--- src/rtl/fifo_reader.sv ---
// Read-side drain stage: pops a FWFT FIFO into a 2-entry skid buffer feeding a valid/ready stream.
// Optional zero-latency bypass from an empty buffer when FIFO_READER_BYPASS_EN is defined.
module fifo_reader #(
    parameter int C_WIDTH = 32
) (
    input  logic               clk_i,
    input  logic               reset_i,
    input  logic               clk_en_i,
    input  logic               flush_i,
    input  logic               fifo_empty_i,
    input  logic [C_WIDTH-1:0] fifo_dout_i,
    output logic               fifo_rd_o,
    output logic               vld_o,
    output logic [C_WIDTH-1:0] data_o,
    input  logic               rdy_i
);

    typedef enum logic [1:0] {
        S_EMPTY = 2'd0,
        S_ONE   = 2'd1,
        S_TWO   = 2'd2
    } state_t;

    state_t             r_state;
    state_t             w_state_nxt;
    logic [C_WIDTH-1:0] r_buf0;
    logic [C_WIDTH-1:0] r_buf1;
    logic               w_push;
    logic               w_pop;
    logic               w_ld0_in;
    logic               w_ld0_shift;
    logic               w_ld1;

    // The pop strobe looks only at registered occupancy, never at rdy_i.
    assign w_push    = clk_en_i & ~flush_i & ~fifo_empty_i & (r_state != S_TWO) & ~reset_i;
    assign fifo_rd_o = w_push;

`ifdef FIFO_READER_BYPASS_EN
    assign vld_o  = (r_state == S_EMPTY) ? (~fifo_empty_i & ~flush_i & clk_en_i & ~reset_i) : 1'b1;
    assign data_o = ((r_state == S_EMPTY) && !reset_i) ? fifo_dout_i : r_buf0;
`else
    assign vld_o  = (r_state != S_EMPTY);
    assign data_o = r_buf0;
`endif

    assign w_pop = clk_en_i & vld_o & rdy_i & ~flush_i;

    always_comb begin
        w_state_nxt = r_state;
        w_ld0_in    = 1'b0;
        w_ld0_shift = 1'b0;
        w_ld1       = 1'b0;
        if (clk_en_i && flush_i) begin
            w_state_nxt = S_EMPTY;
        end else if (clk_en_i) begin
            case (r_state)
                S_EMPTY: begin
                    // push & pop here is only possible via the bypass path
                    if (w_push && !w_pop) begin
                        w_ld0_in    = 1'b1;
                        w_state_nxt = S_ONE;
                    end
                end
                S_ONE: begin
                    if (w_push && w_pop) begin
                        w_ld0_in = 1'b1;
                    end else if (w_push) begin
                        w_ld1       = 1'b1;
                        w_state_nxt = S_TWO;
                    end else if (w_pop) begin
                        w_state_nxt = S_EMPTY;
                    end
                end
                S_TWO: begin
                    if (w_pop) begin
                        w_ld0_shift = 1'b1;
                        w_state_nxt = S_ONE;
                    end
                end
                default: w_state_nxt = S_EMPTY;
            endcase
        end
    end

    always_ff @(posedge clk_i or posedge reset_i) begin
        if (reset_i) begin
            r_state <= S_EMPTY;
        end else begin
            r_state <= w_state_nxt;
        end
    end

    always_ff @(posedge clk_i or posedge reset_i) begin
        if (reset_i) begin
            r_buf0 <= '0;
            r_buf1 <= '0;
        end else begin
            if (w_ld0_in) begin
                r_buf0 <= fifo_dout_i;
            end else if (w_ld0_shift) begin
                r_buf0 <= r_buf1;
            end
            if (w_ld1) begin
                r_buf1 <= fifo_dout_i;
            end
        end
    end

endmodule

--- config.mk ---
export PLATFORM = asap7
export DESIGN_NAME = fifo_reader
export DESIGN_NICKNAME = d
export VERILOG_FILES = /design/src/rtl/fifo_reader.sv
export SDC_FILE = /design/constraint.sdc
export NUM_CORES = 1
export LEC_CHECK = 0
export BUFFER_PORTS_ARGS = -buffer_cell BUFx2_ASAP7_75t_R
export CAP_MARGIN = 20
export CORE_MARGIN = 2
export CORE_UTILIZATION = 50
export CORNER = BC
export DETAILED_ROUTE_END_ITERATION = 6
export PLACE_DENSITY = 0.74
export SYNTH_ARGS = -nofsm -noshare
export SYNTH_HDL_FRONTEND = slang
export SYNTH_SLANG_ARGS = --single-unit
export TNS_END_PERCENT = 30
--- constraint.sdc ---
# times in ps, capacitances in fF
create_clock -name clk_i -period 235 [get_ports clk_i]
set_clock_uncertainty 15 [all_clocks]
set_input_delay 11.75 -clock clk_i [delete_from_list [all_inputs] [get_ports clk_i]]
set_output_delay 11.75 -clock clk_i [all_outputs]
set_load 5 [all_outputs]
Word level (Yosys, flattened, before mapping)
Index checks and enable logic that the tools add are counted.
{"block": "classes", "n_eq_ne": 7, "muxes": 24, "bitwise_logic": 10, "n_reduce_logical": 9}
{"op": "2-to-1 mux 32 bit", "count": 2}
{"op": "2-to-1 mux 2 bit", "count": 7}
{"op": "2-to-1 mux 1 bit", "count": 13}
{"op": "!= test 3 bit (second input constant)", "count": 3}
{"op": "AND 1 bit", "count": 7}
{"op": "case mux 2 bit (3 select lines)", "count": 1}
{"op": "nonzero test 2 bit", "count": 3}
{"op": "AND reduction 5 bit", "count": 1}
{"op": "!= test 4 bit (second input constant)", "count": 1}
{"op": "logical AND 1 bit", "count": 3}
{"op": "NOT 1 bit", "count": 3}
{"op": "equality test 2 x 1 -> 1 bit (second input constant)", "count": 1}
{"op": "equality test 2 bit (second input constant)", "count": 1}
{"op": "zero test 2 bit", "count": 1}
{"op": "!= test 2 bit (second input constant)", "count": 1}
{"op": "case mux 1 bit (2 select lines)", "count": 1}
{"op": "zero test 1 bit", "count": 1}
{"block": "word_totals", "out_inout_bits": 34, "regBits": 66, "elab_cells": 53}

Logic depth before layout (Yosys ltp)
Gate-level depths: netlist (run 1).
{"block": "depth", "ltp_word": 11, "depth_mapped": 7}

Worst setup path before layout (run 1)
No wires, ideal clock.
{"block": "synth_timing", "kind": "register -> register", "start": "register r_state[1]", "end": "register r_buf1[0]", "setup_ps": 14.6, "t_arrival_ps": 168.6, "t_required_ps": 205.4, "stages_incl_launch_ff": 6, "synth_period_minus_slack_ps": 198.3, "slack_ps": 36.7, "n_path_buf": 1, "cell_sequence": "DFFASRHQNx1 INVx1 OR5x1 NOR2x1 BUFx3 OA21x2"}
{"block": "synth_between", "elab_chain_cells": 9}
{"item": "start: declaration", "line": "24", "source": "state_t r_state;"}
{"item": "start signal: assignment", "line": "89", "source": "r_state <= w_state_nxt;"}
{"item": "nonzero test 2 bit", "line": "42", "source": "assign vld_o = (r_state != S_EMPTY);"}
{"item": "AND 1 bit (3 in a row)", "line": "46", "source": "assign w_pop = clk_en_i & vld_o & rdy_i & ~flush_i;"}
{"item": "logical AND 1 bit", "line": "65", "source": "if (w_push && w_pop) begin"}
{"item": "2-to-1 mux 1 bit", "line": "65"}
{"item": "2-to-1 mux 1 bit (*)", "line": "56", "source": "case (r_state)"}
{"item": "2-to-1 mux 1 bit (*)", "line": "55", "source": "end else if (clk_en_i) begin"}
{"item": "2-to-1 mux 1 bit (*)", "line": "53", "source": "if (clk_en_i && flush_i) begin"}
{"item": "end signal: assignment", "line": "104", "source": "r_buf1 <= fifo_dout_i;"}
{"item": "end: declaration", "line": "27", "source": "logic [C_WIDTH-1:0] r_buf1;"}
Mark *: on every way between the ends. The rest lies on a longest branch, timed or not.
A chain may end at the register's enable or synchronous reset.

Worst setup path after layout (run 1)
{"block": "layout_timing", "start": "register r_state[0]", "end": "register r_buf0[9], in the netlist data_o[9]"}
{"block": "layout_between", "elab_chain_cells": 11}
{"item": "nonzero test 2 bit", "line": "42"}
{"item": "AND 1 bit (3 in a row)", "line": "46"}
{"item": "zero test 1 bit", "line": "59", "source": "if (w_push && !w_pop) begin"}
{"item": "logical AND 1 bit", "line": "59"}
{"item": "2-to-1 mux 1 bit", "line": "59"}
{"item": "case mux 1 bit (2 select lines)", "line": "56"}
{"item": "2-to-1 mux 1 bit", "line": "55"}
{"item": "2-to-1 mux 1 bit", "line": "53"}
{"item": "2-to-1 mux 32 bit or nonzero test 2 bit (tied branches)"}
{"item": "end signal: assignment", "line": "99", "source": "r_buf0 <= fifo_dout_i;"}
{"item": "end signal: assignment", "line": "101", "source": "r_buf0 <= r_buf1;"}
{"item": "end: declaration", "line": "26", "source": "logic [C_WIDTH-1:0] r_buf0;"}
Parallel ways exist; a longest one is shown, timed or not.

==> results_dict.tcl, run 1 <==
set metrics [dict create \
    status "complete, no violations" \
    area_delta_synth_final_pct 38.4 \
    synthTopCellsByArea "DFFASRHQNx1, AO32x1, AOI21x1" \
    synthAdderAreaFrac_pct 0 \
    gr-total-overflow 0 \
    synthSimpleGateAreaFrac_pct 13.9 \
    ys_warn_count 1 \
    hold_violations 0 \
    synth_xor_area_share_pct 0.321 \
    drc 0 \
    worstPathMaxFanout 18 \
    clk_latency_ps 46 \
    postRouteAntennaNets 0 \
    portBuffers 71 \
    route.vias.total 4313 \
    swShare_pct 36.7 \
    die_h_um 14.0 \
    ir_drop_mv 7.59 \
    cts_sinks 66 \
    gp_congestion 0.533 \
    drtIter0Drc 125 \
    grt_usage_pct 7.58 \
    boundaryPins 72 \
    stdcell_count 686 \
    final.min_clock_period_ps 230 \
    rsz0062_at_grt "no" \
    wire_per_inst_um 1.78 \
    vias_per_cell 6.29 \
    routed_wl_mm 1.22 \
    start_util_pct 51.7 \
    nNetsFinal 647 \
    worst_setup_path_end_kind "register" \
    ys_types 24 \
    fp-row-count 36 \
    die_w_um 14.0 \
    power_density_mw_per_mm2 25900 \
    ys_seq_area_share_pct 50.1 \
    setup_violations 0 \
    cp.required_ps 252 \
    p_clk_share_pct 15.1 \
    post-route-period-util_pct 97.7 \
    worstSetupPathType "reg -> reg" \
    leakage_uw 0.0328 \
    synth_top_area_cell "DFFASRHQNx1" \
    clock_path_buffers 2 \
    numCtsBuffers 9 \
    first_global_vias 4010 \
    synth_area_per_cell_um2 0.144 \
    start_kind "register" \
    cts_tree "done" \
    critical_path_arrival_ps 247 \
    p_comb_share_pct 40.6 \
    root_buffer "BUFx2" \
    clock.fmax_mhz 4350 \
    tightest_slew_ps 106 \
    clkSlewWorstSetupHoldPaths_ps 24 \
    setup_tns_ps 0 \
    ys_ff_latch 66 \
    die-area_um2 196 \
    htree_levels 3 \
    synth_top_area_share_pct 50.1 \
    p_sw_uw 657 \
    synth_compound_area_share_pct 22.9 \
    syn_area_um2 50.0 \
    drv_slew 0 \
    firstDrtPassIters 4 \
    intPower_uw 1130 \
    design.core.area_um2 96.6 \
    n_antenna_cell 0 \
    slew_headroom_pct 66.8 \
    p_seq_share_pct 44.3 \
    dp_hpwl_um 755 \
    min_path_type "in -> reg" \
    place_inst 538 \
    layout-drive-gt1-share_pct 44.0 \
    synth_comb_area_leader "compound AO/OA/AOI/OAI gates" \
    synth_cells 346 \
    grt_max_degree 34 \
    cap_viol_max_count 0 \
    grt_pass1_wl_mm 1.98 \
]
==> per-layer routing <==
| layer | global-route usage, % | vias to the layer above | wire length, um |
|---|---|---|---|
| M5 | 2.06 | 0 | 41 |
| M4 | 2.86 | 45 | 159 |
| M7 | 0 | - | 0 |
| M3 | 14.9 | 349 | 599 |
| M2 | 17.2 | 2297 | 421 |
| M1 | - | 1622 | - |
| M6 | 0 | 0 | 0 |
==> path summary, 6_finish.rpt <==
path | depth (start not counted) | end | startpoint | slack (ps)
setup / recovery | 6 | data_o[9] | r_state[0] | 5
hold / removal | 5 | data_o[29] | fifo_dout_i[29] | 0.8
setup reg to reg | 6 | data_o[9] | r_state[0] | 5
hold reg to reg | 2 | r_buf1[22] | r_buf1[22] | 38
max in group asynchronous | 6 | r_buf1[28] | reset_i | 127
min in group asynchronous | 5 | r_buf1[6] | reset_i | 5
==> power groups by stage <==
stage                     clock [uW]  sequential [uW]  combinational [uW]
after floorplan                    0              788                 491
after global placement             0              802                 606
after detailed placement           0              803                 615
after CTS                        270              792                 718
after global routing             282              803                 762
final                            269              793                 727
==> sequential cells by signal, indices dropped and copies added (netlist names) <==
name	cells
r_buf1	32
data_o	32
r_state	2
==> timing repair <==
action                                 in CTS  in global routing
setup buffers                               0                  0
gates resized for setup                     0                  0
hold buffers                              112                 20
endpoints found under the hold margin      99                 24
==> cell families (layout without fill, tap and decap cells) <==
group           after synthesis  count (layout)
simple gates                 78              78
buf+inv                      99             302
compound gates              101             101
other cells                   1              66
xor+xnor                      1               1
flops                        66              66
==> cell usage after synthesis <==
cell	instances
AND4x1	1
AO221x1	1
AND5x1	2
INVx2	1
TIEHIx1	1
BUFx12f	3
AO32x1	31
XNOR2x2	1
NAND2x1	33
INVx1	69
AO21x1	2
BUFx2	12
AND3x1	4
AOI21x1	31
AOI221x1	1
NOR2x1	2
DFFASRHQNx1	66
OR5x1	2
OA21x2	34
BUFx3	8
OR4x1	1
BUFx6f	6
AO31x2	1
OR3x1	33
==> per-stage QoR <==
step / util [%] / hold WS [ps] / power [uW] / setup slack (ps) / cell area (um2)
final: 71.6 / 0.761 / 1790 / 5.38 / 69.2
after global routing: 71.6 / 0.116 / 1850 / 0.512 / 69.2
after CTS: 70.1 / -15.2 / 1780 / 9.05 / 67.7
after detailed placement: 60.2 / 13.8 / 1420 / 26.4 / 58.1
after global placement: 60.2 / 13.4 / 1410 / 30.0 / 58.1
after floorplan: - / -0.330 / 1280 / 36.7 / 52.8
==> final cells by class <==
class | instances | area, um2
timing repair buffer | 216 | 16.1
tap | 72 | 2.10
tie | 66 | 2.89
clock inverter | 4 | 0.292
multi-input combinational | 180 | 18.6
fill | 477 | 27.4
sequential | 66 | 25.0
clock buffer | 12 | 1.14
inverter | 70 | 3.09
==> worst max-delay path, stage by stage (launching register included) <==
cell and delay, ps:
DFFASRHQNx1 61, INVx1 21, OR5x1 35, BUFx3 32
NAND2x1 14, AO32x1 20, BUFx2 14
==> cell usage in the layout, fill, tap and decap left out, drive strengths merged <==
cell type / Yosys / final
AND3: 4 / 4
AND4: 1 / 1
AND5: 2 / 2
AO21: 2 / 2
AO221: 1 / 1
AO31: 1 / 1
AO32: 31 / 31
AOI21: 31 / 31
AOI221: 1 / 1
BUF: 29 / 228
DFFASRHQN: 66 / 66
INV: 70 / 74
NAND2: 33 / 33
NOR2: 2 / 2
OA21: 34 / 34
OR3: 33 / 33
OR4: 1 / 1
OR5: 2 / 2
TIEHI: 1 / 66
XNOR2: 1 / 1
Note: power is estimated with default switching activity, not from simulation.
==> run 2: changes to the inputs <==
--- a/config.mk
+++ b/config.mk
@@ -10,8 +10,10 @@
 export CORE_MARGIN = 2
 export CORE_UTILIZATION = 50
 export CORNER = BC
+export CTS_CLUSTER_DIAMETER = 50
 export DETAILED_ROUTE_END_ITERATION = 6
 export PLACE_DENSITY = 0.74
+export REMOVE_ABC_BUFFERS = 1
 export SYNTH_ARGS = -nofsm -noshare
 export SYNTH_HDL_FRONTEND = slang
 export SYNTH_SLANG_ARGS = --single-unit
==> results_dict.tcl, run 2 (synthesis gave the netlist of run 1 again) <==
set metrics [dict create \
    htree_levels 3 \
    fin_util_pct 72.7 \
    start_kind "register" \
    stdcell_count 692 \
    design_area_um2 70.2 \
    rr_endpoint "data_o[14]" \
    slew_headroom_pct 75.8 \
    hold_violations 0 \
    crit_chain "BUFx3, OA21x2, AND4x1, BUFx6f, AOI21x1, AO32x1, BUFx2" \
    worstPathMaxFanout 33 \
    portBuffers 71 \
    ir_drop_mv 7.26 \
    reg2reg_slack_ps 11 \
    worstSetupPathType "reg -> reg" \
    place_ws_ps 20.3 \
    dp_hpwl_um 736 \
    first_global_vias 4041 \
    route.vias.total 4275 \
    vias_per_cell 6.18 \
    grt_pass1_wl_mm 1.94 \
    slowest_delay_ps 52 \
    critical_path_arrival_ps 252 \
    drv_slew 0 \
    post-route-period-util_pct 95.3 \
    layout-drive-gt1-share_pct 44.5 \
    setup_violations 0 \
    status "complete, no violations" \
    n_antenna_cell 0 \
    tightest_slew_ps 77.3 \
    leakage_uw 0.0337 \
    hold_depth 5 \
    die-area_um2 196 \
    root_buffer "BUFx2" \
    wire_per_inst_um 1.74 \
    firstDrtPassIters 3 \
    min_path_type "in -> reg" \
    rsz0062_at_grt "no" \
    grt_max_degree 51 \
    clkSlewWorstSetupHoldPaths_ps 24 \
    holdCritStartpoint "fifo_dout_i[26]" \
    final.min_clock_period_ps 224 \
    drc 0 \
    cts_tree "done" \
    hold_end "data_o[26]" \
    slowest_stage "DFFASRHQNx1" \
    path_buf_inv 3 \
    dpl-instance-area_um2 58.1 \
    reg2reg_depth 7 \
    fp-row-count 36 \
    design.core.area_um2 96.6 \
    drtIter0Drc 143 \
    fin_ws_ps 11.1 \
    final_common_cell "BUFx2" \
    cap_viol_max_count 0 \
    nNetsFinal 653 \
    gr-total-overflow 0 \
    mostFrequentLayoutCells "BUFx2, INVx1, DFFASRHQNx1, TIEHIx1, OA21x2" \
    holdWs_ps 1.94 \
    clock_path_buffers 2 \
    worst_setup_path_end_kind "register" \
    boundaryPins 72 \
    routed_wl_mm 1.21 \
    numCtsBuffers 9 \
    cp.required_ps 263 \
    reg2reg_from "r_state[0]" \
    start_util_pct 51.7 \
    power_density_mw_per_mm2 26500 \
    grt_usage_pct 7.40 \
    clock.fmax_mhz 4470 \
    clk_latency_ps 45 \
    place_inst 536 \
    cp_top_family "buffers and inverters" \
    die_h_um 14.0 \
    area_delta_synth_final_pct 40.4 \
    cts_resized 0 \
    postRouteAntennaNets 0 \
    die_w_um 14.0 \
    cts_sinks 66 \
    gp_congestion 0.545 \
]
==> run 2: how the worst max path moves through the flow <==
| stage | start | endpoint | slack [ps] | cells after the start |
|---|---|---|---|---|
| detailed placement | r_state[0] | data_o[9] | 20 | 5 |
| floorplan | r_state[0] | data_o[22] | -69 | 4 |
| CTS | r_state[0] | data_o[23] | 3 | 6 |
| global placement | r_state[0] | data_o[17] | 25 | 5 |
| finish | r_state[0] | data_o[14] | 11 | 7 |
| global route | r_state[0] | data_o[26] | 6 | 6 |
==> run 2: cell type report <==
cell class / instances / area [um2]
Fill cell: 507 / 26.4
Sequential cell: 66 / 25.0
Inverter: 70 / 3.09
Clock inverter: 2 / 0.160
Tie cell: 66 / 2.89
Tap cell: 72 / 2.10
Timing Repair Buffer: 222 / 16.7
Multi-Input combinational cell: 180 / 18.6
Clock buffer: 14 / 1.66
==> run 2: metrics by stage <==
stage | total power (uW) | TNS [ps]
detailed placement | 1420 | 0
floorplan | 1260 | -3931
CTS | 1840 | 0
global route | 1920 | 0
global placement | 1410 | 0
finish | 1860 | 0
==> run 2: what timing repair did <==
action / CTS / global route
hold buffers: 111 / 27
setup buffers: 0 / 2
endpoints found under the setup margin: 0 / 15
hold endpoints to repair: 82 / 40
==> run 2: routing by layer <==
metal  global-route usage (%)  routed length (um)
M3                       15.4                 601
M4                       2.23                 151
M2                       16.0                 407
M7                          0                   0
M5                       2.47                  45
M6                          0                   0
==> run 2: worst min-delay path: cells and delay by family <==
family | cells | cell delay (ps)
AO/OA/AOI/OAI | 1 | 16
buffers and inverters | 4 | 48
==> run 2: where the power goes <==
group	switching, uW	leakage [uW]	internal [uW]
Sequential	140	0.00772	652
Combinational	360	0.0245	374
Clock	159	0.00146	176
Total	659	0.0337	1200
==> run 3: changes to the inputs <==
--- a/config.mk
+++ b/config.mk
@@ -7,6 +7,7 @@
 export LEC_CHECK = 0
 export BUFFER_PORTS_ARGS = -buffer_cell BUFx2_ASAP7_75t_R
 export CAP_MARGIN = 20
+export CORE_ASPECT_RATIO = 1.2
 export CORE_MARGIN = 2
 export CORE_UTILIZATION = 50
 export CORNER = BC
==> results_dict.tcl, run 3 (synthesis gave the netlist of run 1 again) <==
set metrics [dict create \
    grt_usage_pct 7.34 \
    crit_chain "INVx1, OR5x1, BUFx6f, NAND2x1, AO32x1, BUFx2" \
    rsz0062_at_grt "no" \
    worstPathMaxFanout 32 \
    leakage_uw 0.0335 \
    layout-drive-gt1-share_pct 44.2 \
    gr-total-overflow 0 \
    slowest_stage "DFFASRHQNx1" \
    drv_slew 0 \
    clkSlewWorstSetupHoldPaths_ps 22 \
    routed_wl_mm 1.22 \
    clk_latency_ps 46 \
    cts_sinks 66 \
    n_antenna_cell 0 \
    slowest_delay_ps 60 \
    dpl-instance-area_um2 58.4 \
    wl_m4_um 141 \
    m2Wirelength_um 389 \
    dp_hpwl_um 716 \
    final.min_clock_period_ps 229 \
    min_path_type "in -> reg" \
    hold_violations 0 \
    ir_drop_mv 8.26 \
    wire_per_inst_um 1.76 \
    die_w_um 13.1 \
    numCtsBuffers 9 \
    cp.required_ps 254 \
    tightest_slew_ps 74.3 \
    clock_path_buffers 2 \
    wl_m3_um 635 \
    power_density_mw_per_mm2 26300 \
    drtIter0Drc 63 \
    grt_max_degree 44 \
    regArea_um2 25.0 \
    vias_per_cell 6.20 \
    route.vias.total 4302 \
    post-route-period-util_pct 97.5 \
    htree_levels 3 \
    root_buffer "BUFx2" \
    status "complete, no violations" \
    nFillCells 481 \
    worst_setup_path_end_kind "register" \
    grt_pass1_wl_mm 1.92 \
    portBuffers 71 \
    critical_path_arrival_ps 248 \
    multi_input_area_um2 18.6 \
    fp-row-count 39 \
    gp_congestion 0.549 \
    setup_violations 0 \
    clock.fmax_mhz 4360 \
    cp_top_family "buffers and inverters" \
    cap_viol_max_count 0 \
    drc 0 \
    first_global_vias 4049 \
    postRouteAntennaNets 0 \
    path_buf_inv 3 \
    die_h_um 15.0 \
    worstSetupPathType "reg -> reg" \
    mostFrequentLayoutCells "BUFx2, INVx1, DFFASRHQNx1, TIEHIx1, OA21x2" \
    boundaryPins 72 \
    holdWs_ps 1.57 \
    nNetsFinal 649 \
    final_common_cell "BUFx2" \
    start_util_pct 52.3 \
    start_kind "register" \
    design_area_um2 70.0 \
    area_delta_synth_final_pct 40.0 \
    die-area_um2 196 \
    cts_resized 0 \
    design.core.area_um2 95.5 \
    slew_headroom_pct 76.8 \
    cts_tree "done" \
    firstDrtPassIters 4 \
]
## run 3: worst register-to-register path, stage by stage (launching register included)
cell and delay [ps]:
DFFASRHQNx1 60, INVx1 21, OR5x1 36, BUFx6f 28, NAND2x1 26, AO32x1 20, BUFx2 13
## run 3: report_power, final
group | total (uW) | internal [uW] | leakage [uW] | switching (uW)
combinational | 731 | 369 | 0.0244 | 361
clock | 318 | 171 | 0.00136 | 146
sequential | 789 | 652 | 0.00772 | 138
## run 3: worst paths after layout
check / slack [ps] / to / startpoint / cells past startpoint
setup / recovery: 6 / data_o[8] / r_state[0] / 6
hold / removal: 2 / data_o[31] / fifo_dout_i[31] / 5
setup reg to reg: 6 / data_o[8] / r_state[0] / 6
hold reg to reg: 36 / r_buf1[22] / r_buf1[22] / 2
max in group asynchronous: 166 / r_buf1[9] / reset_i / 6
min in group asynchronous: 6 / data_o[19] / reset_i / 6
## run 3: area by class of cell
cell class                      count  share of cell area, %
Inverter                           70                   4.42
Clock buffer                       16                   2.50
Sequential cell                    66                   35.8
Tie cell                           66                   4.13
Timing Repair Buffer              218                   23.4
Tap cell                           78                   3.25
Multi-Input combinational cell    180                   26.6
## run 3: metal layers
layer  track usage, %  up-vias  share of wire, %
M4               1.86       60                12
M7                  0        -                 0
M2               15.2     2259                32
M5               2.96        0               4.4
M6                  0        0                 0
M1                  -     1626                 -
M3               15.6      357                52
## run 3: through the flow
stage	utilization, %	setup TNS (ps)	setup WS [ps]	power, uW	instances
floorplan	-	-3931	-69.1	1260	382
global placement	61.1	0	32.1	1410	543
detailed placement	61.1	0	29.1	1420	543
finish	73.2	0	5.78	1840	694
global route	73.2	0	1.96	1890	694
CTS	71.6	0	13.3	1830	672
## run 3: repair_timing
item	4_1_cts	5_1_grt
hold buffers	113	22
setup buffers	0	0
endpoints found under the setup margin	0	0
hold endpoints to repair	89	24
